[src/rtl/ctrl_pipe_unit_pkg.sv]
// ============================================================================
// Module      : ctrl_pipe_unit_pkg
// Description : Opcode, funct and ALU operation constants plus the ID/EX
//               control bundle shared by the pipelined control unit.
// Revision    : 1.0 - initial release
// ============================================================================
`default_nettype none

package ctrl_pipe_unit_pkg;

    localparam int c_ALUOPW = 4;

    localparam logic [5:0] c_OP_RTYPE = 6'b000000;
    localparam logic [5:0] c_OP_J     = 6'b000010;
    localparam logic [5:0] c_OP_BEQ   = 6'b000100;
    localparam logic [5:0] c_OP_BNE   = 6'b000101;
    localparam logic [5:0] c_OP_ADDI  = 6'b001000;
    localparam logic [5:0] c_OP_SLTI  = 6'b001010;
    localparam logic [5:0] c_OP_ANDI  = 6'b001100;
    localparam logic [5:0] c_OP_ORI   = 6'b001101;
    localparam logic [5:0] c_OP_LW    = 6'b100011;
    localparam logic [5:0] c_OP_SW    = 6'b101011;

    localparam logic [5:0] c_FN_ADD  = 6'b100000;
    localparam logic [5:0] c_FN_SUB  = 6'b100010;
    localparam logic [5:0] c_FN_AND  = 6'b100100;
    localparam logic [5:0] c_FN_OR   = 6'b100101;
    localparam logic [5:0] c_FN_SLT  = 6'b101010;
    localparam logic [5:0] c_FN_MULT = 6'b011000;

    localparam logic [c_ALUOPW-1:0] c_ALU_AND = 4'b0000;
    localparam logic [c_ALUOPW-1:0] c_ALU_OR  = 4'b0001;
    localparam logic [c_ALUOPW-1:0] c_ALU_ADD = 4'b0010;
    localparam logic [c_ALUOPW-1:0] c_ALU_SUB = 4'b0110;
    localparam logic [c_ALUOPW-1:0] c_ALU_SLT = 4'b0111;
    localparam logic [c_ALUOPW-1:0] c_ALU_MUL = 4'b1000;

    typedef struct packed {
        logic                branch_eq;
        logic                branch_ne;
        logic                jump;
        logic                memread;
        logic                memwrite;
        logic                memtoreg;
        logic                regdst;
        logic                regwrite;
        logic                alusrc;
        logic [c_ALUOPW-1:0] aluop;
    } ctrl_t;

    // Control bundle carried by a bubble: nothing asserted, ALU defaults to add.
    function automatic ctrl_t bubble_ctrl();
        ctrl_t v_c;
        v_c       = '0;
        v_c.aluop = c_ALU_ADD;
        return v_c;
    endfunction

endpackage

`default_nettype wire

[src/rtl/ctrl_pipe_unit_decode.sv]
// ============================================================================
// Module      : ctrl_decode
// Description : Combinational opcode/funct decoder producing the control
//               bundle, illegal flag, MULT marker and rt-as-source marker.
//               CTRL_IMM_LOGIC_EN enables ANDI/ORI/SLTI decode.
// Revision    : 1.0 - initial release
// ============================================================================
`default_nettype none

module ctrl_decode
    import ctrl_pipe_unit_pkg::*;
#(
    parameter int OPW = 6,
    parameter int FNW = 6
) (
    input  logic [OPW-1:0] i_opcode,
    input  logic [FNW-1:0] i_funct,
    output ctrl_t          o_ctrl,
    output logic           o_illegal,
    output logic           o_is_mult,
    output logic           o_uses_rt
);

    always_comb begin
        o_ctrl    = bubble_ctrl();
        o_illegal = 1'b0;
        o_is_mult = 1'b0;
        o_uses_rt = 1'b0;
        case (i_opcode)
            c_OP_LW: begin
                o_ctrl.alusrc   = 1'b1;
                o_ctrl.memread  = 1'b1;
                o_ctrl.memtoreg = 1'b1;
                o_ctrl.regwrite = 1'b1;
            end
            c_OP_SW: begin
                o_ctrl.alusrc   = 1'b1;
                o_ctrl.memwrite = 1'b1;
                o_uses_rt       = 1'b1;
            end
            c_OP_BEQ: begin
                o_ctrl.branch_eq = 1'b1;
                o_ctrl.aluop     = c_ALU_SUB;
                o_uses_rt        = 1'b1;
            end
            c_OP_BNE: begin
                o_ctrl.branch_ne = 1'b1;
                o_ctrl.aluop     = c_ALU_SUB;
                o_uses_rt        = 1'b1;
            end
            c_OP_ADDI: begin
                o_ctrl.alusrc   = 1'b1;
                o_ctrl.regwrite = 1'b1;
            end
            c_OP_J: begin
                o_ctrl.jump = 1'b1;
            end
`ifdef CTRL_IMM_LOGIC_EN
            c_OP_ANDI: begin
                o_ctrl.alusrc   = 1'b1;
                o_ctrl.regwrite = 1'b1;
                o_ctrl.aluop    = c_ALU_AND;
            end
            c_OP_ORI: begin
                o_ctrl.alusrc   = 1'b1;
                o_ctrl.regwrite = 1'b1;
                o_ctrl.aluop    = c_ALU_OR;
            end
            c_OP_SLTI: begin
                o_ctrl.alusrc   = 1'b1;
                o_ctrl.regwrite = 1'b1;
                o_ctrl.aluop    = c_ALU_SLT;
            end
`endif
            c_OP_RTYPE: begin
                o_uses_rt       = 1'b1;
                o_ctrl.regdst   = 1'b1;
                o_ctrl.regwrite = 1'b1;
                case (i_funct)
                    c_FN_ADD: o_ctrl.aluop = c_ALU_ADD;
                    c_FN_SUB: o_ctrl.aluop = c_ALU_SUB;
                    c_FN_AND: o_ctrl.aluop = c_ALU_AND;
                    c_FN_OR:  o_ctrl.aluop = c_ALU_OR;
                    c_FN_SLT: o_ctrl.aluop = c_ALU_SLT;
                    c_FN_MULT: begin
                        o_ctrl.aluop    = c_ALU_MUL;
                        o_ctrl.regwrite = 1'b0;
                        o_is_mult       = 1'b1;
                    end
                    default: begin
                        o_ctrl    = bubble_ctrl();
                        o_illegal = 1'b1;
                    end
                endcase
            end
            default: o_illegal = 1'b1;
        endcase
    end

endmodule

`default_nettype wire

[src/rtl/ctrl_pipe_unit.sv]
// ============================================================================
// Module      : ctrl_pipe_unit
// Description : ID-stage control unit: registered ID/EX control bundle,
//               load-use hazard detection and multi-cycle MULT stall FSM.
//               CTRL_IMM_LOGIC_EN enables ANDI/ORI/SLTI decode.
// Revision    : 1.0 - initial release
// ============================================================================
`default_nettype none

module ctrl_pipe_unit
    import ctrl_pipe_unit_pkg::*;
#(
    parameter int OPW     = 6,
    parameter int FNW     = 6,
    parameter int REGW    = 5,
    parameter int ALUOPW  = 4,
    parameter int MUL_LAT = 4
) (
    input  logic              clk,
    input  logic              rst_n,
    input  logic              in_valid,
    input  logic [OPW-1:0]    opcode,
    input  logic [FNW-1:0]    funct,
    input  logic [REGW-1:0]   rs,
    input  logic [REGW-1:0]   rt,
    input  logic              stall_in,
    input  logic              flush,
    output logic              ex_valid,
    output logic              branch_eq,
    output logic              branch_ne,
    output logic              jump,
    output logic              memread,
    output logic              memwrite,
    output logic              memtoreg,
    output logic              regdst,
    output logic              regwrite,
    output logic              alusrc,
    output logic [ALUOPW-1:0] aluop,
    output logic [REGW-1:0]   ex_rt,
    output logic              illegal,
    output logic              illegal_seen,
    output logic              mul_busy,
    output logic              stall_out
);

    localparam int                c_CNTW      = (MUL_LAT > 2) ? $clog2(MUL_LAT - 1) : 1;
    localparam logic [c_CNTW-1:0] c_CNT_LOAD  = c_CNTW'((MUL_LAT > 1) ? (MUL_LAT - 2) : 0);
    localparam bit                c_MUL_MULTI = (MUL_LAT > 1);

    localparam logic [0:0] c_ST_IDLE = 1'b0;
    localparam logic [0:0] c_ST_BUSY = 1'b1;

    ctrl_t             w_dec_ctrl;
    logic              w_dec_illegal;
    logic              w_dec_is_mult;
    logic              w_dec_uses_rt;
    logic              w_hazard;
    logic              w_load_bubble;
    logic              w_load_id;

    logic [0:0]        r_state,        w_state_nxt;
    logic [c_CNTW-1:0] r_cnt,          w_cnt_nxt;
    ctrl_t             r_ctrl,         w_ctrl_nxt;
    logic              r_ex_valid,     w_ex_valid_nxt;
    logic [REGW-1:0]   r_ex_rt,        w_ex_rt_nxt;
    logic              r_illegal,      w_illegal_nxt;
    logic              r_illegal_seen, w_illegal_seen_nxt;

    ctrl_decode #(
        .OPW (OPW),
        .FNW (FNW)
    ) u_decode (
        .i_opcode  (opcode),
        .i_funct   (funct),
        .o_ctrl    (w_dec_ctrl),
        .o_illegal (w_dec_illegal),
        .o_is_mult (w_dec_is_mult),
        .o_uses_rt (w_dec_uses_rt)
    );

    assign w_hazard = r_ex_valid && r_ctrl.memread && (r_ex_rt != '0) &&
                      ((r_ex_rt == rs) || ((r_ex_rt == rt) && w_dec_uses_rt));

    always_comb begin
        w_state_nxt    = r_state;
        w_cnt_nxt      = r_cnt;
        w_ctrl_nxt     = r_ctrl;
        w_ex_valid_nxt = r_ex_valid;
        w_ex_rt_nxt    = r_ex_rt;
        w_illegal_nxt  = r_illegal;
        w_load_bubble  = 1'b0;
        w_load_id      = 1'b0;

        if (flush) begin
            w_load_bubble = 1'b1;
            w_state_nxt   = c_ST_IDLE;
            w_cnt_nxt     = '0;
        end else begin
            // The MULT latency is wall-clock time, so it keeps counting under stall_in.
            if ((r_state == c_ST_BUSY) && (r_cnt != '0)) begin
                w_cnt_nxt = r_cnt - 1'b1;
            end
            if (stall_in) begin
                w_load_bubble = 1'b0;
            end else if (w_hazard || (r_state == c_ST_BUSY)) begin
                w_load_bubble = 1'b1;
                if ((r_state == c_ST_BUSY) && (r_cnt == '0)) begin
                    w_state_nxt = c_ST_IDLE;
                end
            end else if (!in_valid) begin
                w_load_bubble = 1'b1;
            end else begin
                w_load_id = 1'b1;
                if (w_dec_is_mult && c_MUL_MULTI) begin
                    w_state_nxt = c_ST_BUSY;
                    w_cnt_nxt   = c_CNT_LOAD;
                end
            end
        end

        if (w_load_bubble) begin
            w_ctrl_nxt     = bubble_ctrl();
            w_ex_valid_nxt = 1'b0;
            w_ex_rt_nxt    = '0;
            w_illegal_nxt  = 1'b0;
        end else if (w_load_id) begin
            w_ctrl_nxt     = w_dec_ctrl;
            w_ex_valid_nxt = 1'b1;
            w_ex_rt_nxt    = rt;
            w_illegal_nxt  = w_dec_illegal;
        end

        w_illegal_seen_nxt = r_illegal_seen | w_illegal_nxt;
    end

    always_ff @(posedge clk or negedge rst_n) begin
        if (!rst_n) begin
            r_state        <= c_ST_IDLE;
            r_cnt          <= '0;
            r_ctrl         <= bubble_ctrl();
            r_ex_valid     <= 1'b0;
            r_ex_rt        <= '0;
            r_illegal      <= 1'b0;
            r_illegal_seen <= 1'b0;
        end else begin
            r_state        <= w_state_nxt;
            r_cnt          <= w_cnt_nxt;
            r_ctrl         <= w_ctrl_nxt;
            r_ex_valid     <= w_ex_valid_nxt;
            r_ex_rt        <= w_ex_rt_nxt;
            r_illegal      <= w_illegal_nxt;
            r_illegal_seen <= w_illegal_seen_nxt;
        end
    end

    assign ex_valid     = r_ex_valid;
    assign branch_eq    = r_ctrl.branch_eq;
    assign branch_ne    = r_ctrl.branch_ne;
    assign jump         = r_ctrl.jump;
    assign memread      = r_ctrl.memread;
    assign memwrite     = r_ctrl.memwrite;
    assign memtoreg     = r_ctrl.memtoreg;
    assign regdst       = r_ctrl.regdst;
    assign regwrite     = r_ctrl.regwrite;
    assign alusrc       = r_ctrl.alusrc;
    assign aluop        = r_ctrl.aluop;
    assign ex_rt        = r_ex_rt;
    assign illegal      = r_illegal;
    assign illegal_seen = r_illegal_seen;
    assign mul_busy     = (r_state == c_ST_BUSY);
    assign stall_out    = stall_in | w_hazard | mul_busy;

endmodule

`default_nettype wire

[config.mk]
export PLATFORM = asap7
export DESIGN_NAME = ctrl_pipe_unit
export DESIGN_NICKNAME = d
export VERILOG_FILES = /design/src/rtl/ctrl_pipe_unit_pkg.sv /design/src/rtl/ctrl_pipe_unit_decode.sv /design/src/rtl/ctrl_pipe_unit.sv
export SDC_FILE = /design/constraint.sdc
export NUM_CORES = 1
export LEC_CHECK = 0
export ABC_CLOCK_PERIOD_IN_PS = 245
export BUFFER_PORTS_ARGS = -buffer_cell BUFx2_ASAP7_75t_R
export CAP_MARGIN = 20
export CORE_ASPECT_RATIO = 2
export CORE_MARGIN = 0.5
export CORE_UTILIZATION = 40
export CORNER = BC
export DETAILED_ROUTE_END_ITERATION = 8
export PLACE_DENSITY_LB_ADDON = 0.05
export SYNTH_ARGS = -nofsm -noshare
export SYNTH_HDL_FRONTEND = slang
export SYNTH_SLANG_ARGS = --single-unit
[constraint.sdc]
# times in ps, capacitances in fF
create_clock -name clk -period 245 [get_ports clk]
set_input_delay 24.5 -clock clk [delete_from_list [all_inputs] [get_ports clk]]
set_output_delay 24.5 -clock clk [all_outputs]
set_load 1 [all_outputs]
==> qor.yml <==
wire_length_of_the_first_global_routing_pass_um: 756
synthesis.area_per_instance_sq_um: 0.136
routed-wl-m4_um: 22
synth_area_sq_um: 22.4
timing.final.setup_violations: 0
rows: 39
critical_path_class: "register to output port"
hpwlAfterDp_um: 373
die_h_um: 11.6
cp-start-kind: "register"
timing.final.crit_period_ps: 235
ff2ff_path_depth: 7
final_nets: 267
grt_max_degree: 24
cp.required_ps: 221
vdd_ir_drop_max_mv: 3.78
yosysTopAreaCellShare_pct: 39.0
grt_use_total_pct: 8.01
clk_pin_slew_ps: 28
yosys_warnings: 1
firstDrtPassIters: 3
grt_setup_unrepaired: "false"
worstReg2RegEnd: "memread"
netlist_instances: 164
cts-htree-levels: 1
die_width_um: 6.29
totalWireLength_um: 449
dieArea_sq_um: 72.8
postSynth.asyncResetShare_pct: 100
hold_path_class: "input port to async pin"
m2_usage_pct: 16.0
worst_setup_skew_after_layout_ps: 3.30
synthesis_to_layout_area_growth_pct: 31.4
cts_buffers: 3
final_min_period_over_clock_period_pct: 96.1
cts.sinks: 23
route.layer.m2.wl_um: 161
max-clock-path-buffers: 2
status: "finished, final reports clean"
cts_tree: "done"
routed_via_density: 5.51
grt_pass1_vias: 1736
yosys.area.top_type: "DFFASRHQNx1_ASAP7_75t_R"
place.gp.congestion: 0.536
r2r_start: "ex_rt[2]"
grt.m4_usage_pct: 1.97
synth_top_cells_by_count: "INVx1_ASAP7_75t_R (35), DFFASRHQNx1_ASAP7_75t_R (23), AO21x1_ASAP7_75t_R (13)"
timing.slew.headroom_pct: 75.9
final_layout_size_suffix_gt1_share_pct: 37.7
dominantRegCellSynth: "DFFASRHQNx1_ASAP7_75t_R"
clk_latency_worst_skew_pair_ps: 36
post_synth_main_area_contributors: "DFFASRHQNx1_ASAP7_75t_R (39%), INVx1_ASAP7_75t_R (6.8%), AO21x1_ASAP7_75t_R (5.1%), XNOR2x2_ASAP7_75t_R (3.6%), XOR2x2_ASAP7_75t_R (3.6%)"
max_freq_ghz: 4.25
use_m3_pct: 18.0
worstPathMaxFanout: 4
max-cap-violations: 0
n_antenna_cell: 0
vias: 1748
placeableCoreArea_sq_um: 55.2
synth-seq-cells: 23
setup-tns-final_ps: 0
cts_root_buf: "BUFx2_ASAP7_75t_R"
boundaryPins: 50
netlist-cell-type-count: 32
power-per-cell-area_nw_per_um2: 7590
drt_iter0_markers: 18
rrSetupSlack_ps: 12
start_util_pct: 40.6
synth_most_common_cell: "INVx1_ASAP7_75t_R"
power.static_leakage_nw: 14.7
avgRoutedWirePerCell_um: 1.42
globalRouteOverflowTotal: 0
hold_viol: 0
seq_area_frac_synth_pct: 39.0
highest_utilization_routing_layer_at_the_global_route_stage: "M3"
hold_slack_ps: 5.79
route.detailed.drc: 0
detailroute.wirelength.m3_um: 247
timing_max_transition_violations_final: 0
route.antenna.remaining_nets: 0
timing.critical_path.arrival_ps: 211
port_buffers: 49
max_slew.worst_pin.slew_ps: 77.2
critical_path_endpoint_category: "output port"
-- critical path, stage by stage (launching register included) --
cell	delay (ps)
DFFASRHQNx1_ASAP7_75t_R	55
AND5x1_ASAP7_75t_R	37
NOR3x1_ASAP7_75t_R	14
AND2x4_ASAP7_75t_R	21
OR4x2_ASAP7_75t_R	32
BUFx2_ASAP7_75t_R	15
-- cell usage in the layout, fill, tap and decap left out, types with 2 or more instances in the layout --
cell type,count
AND3x1_ASAP7_75t_R,9
OA211x2_ASAP7_75t_R,3
OR5x1_ASAP7_75t_R,4
OA21x2_ASAP7_75t_R,3
XOR2x2_ASAP7_75t_R,5
NOR3x1_ASAP7_75t_R,4
OR3x1_ASAP7_75t_R,4
AO21x1_ASAP7_75t_R,13
DFFASRHQNx1_ASAP7_75t_R,23
NAND2x1_ASAP7_75t_R,4
OR4x1_ASAP7_75t_R,4
AO32x1_ASAP7_75t_R,6
OR3x2_ASAP7_75t_R,3
XNOR2x2_ASAP7_75t_R,5
AND2x2_ASAP7_75t_R,4
OAI21x1_ASAP7_75t_R,6
NOR2x1_ASAP7_75t_R,2
INVx1_ASAP7_75t_R,35
TIEHIx1_ASAP7_75t_R,23
AND5x1_ASAP7_75t_R,4
OR2x2_ASAP7_75t_R,2
OAI22x1_ASAP7_75t_R,4
BUFx2_ASAP7_75t_R,57
AOI21x1_ASAP7_75t_R,2
-- flip-flops by register name, summed over array words and instances, names as in the netlist --
name	cells
alusrc	1
jump	1
regwrite	1
branch_eq	1
ex_rt	5
illegal_seen	1
memwrite	1
aluop	4
regdst	1
memread	1
r_cnt	2
branch_ne	1
mul_busy	1
illegal	1
ex_valid	1
-- logic make-up after synthesis --
family | share of synthesized area, %
xor gates and xnor gates | 7.17
other | 0.196
buffers and inverters | 9.78
DFF | 39.0
and+or+nand+nor | 23.5
AOI/OAI and AO/OA | 20.4
-- layer usage --
layer | part of all wire [%] | vias up
M3 | 55 | 87
M4 | 4.9 | 31
M6 | 0 | 0
M1 | - | 696
M7 | 0 | -
M2 | 36 | 934
M5 | 3.8 | 0
-- what timing repair did --
item / in CTS / in global routing
pin swaps: 1 / 2
setup buffers: 1 / 0
gates resized for setup: 0 / 1
hold endpoints to repair: 26 / 0
endpoints found under the setup margin: 1 / 1
hold buffers: 4 / 0
-- through the flow --
stage / util (%) / instance area [sq um] / worst slack (ps) / cells / total power, mW
after global placement: 51.9 / 28.6 / 19.5 / 308 / 0.160
after detailed placement: 51.9 / 28.6 / 17.6 / 308 / 0.161
after global routing: 53.3 / 29.4 / 1.92 / 317 / 0.233
final: 53.3 / 29.4 / 9.58 / 317 / 0.223
after CTS: 53.2 / 29.3 / 2.83 / 317 / 0.226
after floorplan: - / 23.3 / 18.8 / 186 / 0.140
-- report_power, final --
| group | internal (mW) | switching (mW) | total [mW] |
|---|---|---|---|
| logic | 0.0325 | 0.0352 | 0.0678 |
| registers | 0.0879 | 0.00331 | 0.0912 |
| clock network | 0.0219 | 0.0423 | 0.0642 |
| total | 0.142 | 0.0808 | 0.223 |
-- final cells by class --
| type | instances | area, sq um |
|---|---|---|
| Multi-Input combinational cell | 99 | 11.5 |
| Tie cell | 23 | 1.01 |
| Sequential cell | 23 | 8.72 |
| Clock buffer | 4 | 0.292 |
| Inverter | 35 | 1.53 |
| Tap cell | 78 | 2.27 |
| Timing Repair Buffer | 55 | 4.10 |
| Fill cell | 321 | 25.8 |
-- how the worst max path moves through the flow --
stage	startpoint	to	slack, ps	cells past startpoint
final	ex_rt[2]	stall_out	10	5
after global routing	ex_rt[4]	stall_out	2	5
after CTS	ex_rt[4]	stall_out	3	5
after detailed placement	ex_rt[4]	branch_eq	18	6
after global placement	ex_rt[4]	memread	19	6
after floorplan	ex_rt[1]	illegal_seen	19	7
Note: power is estimated with default switching activity, not from simulation.
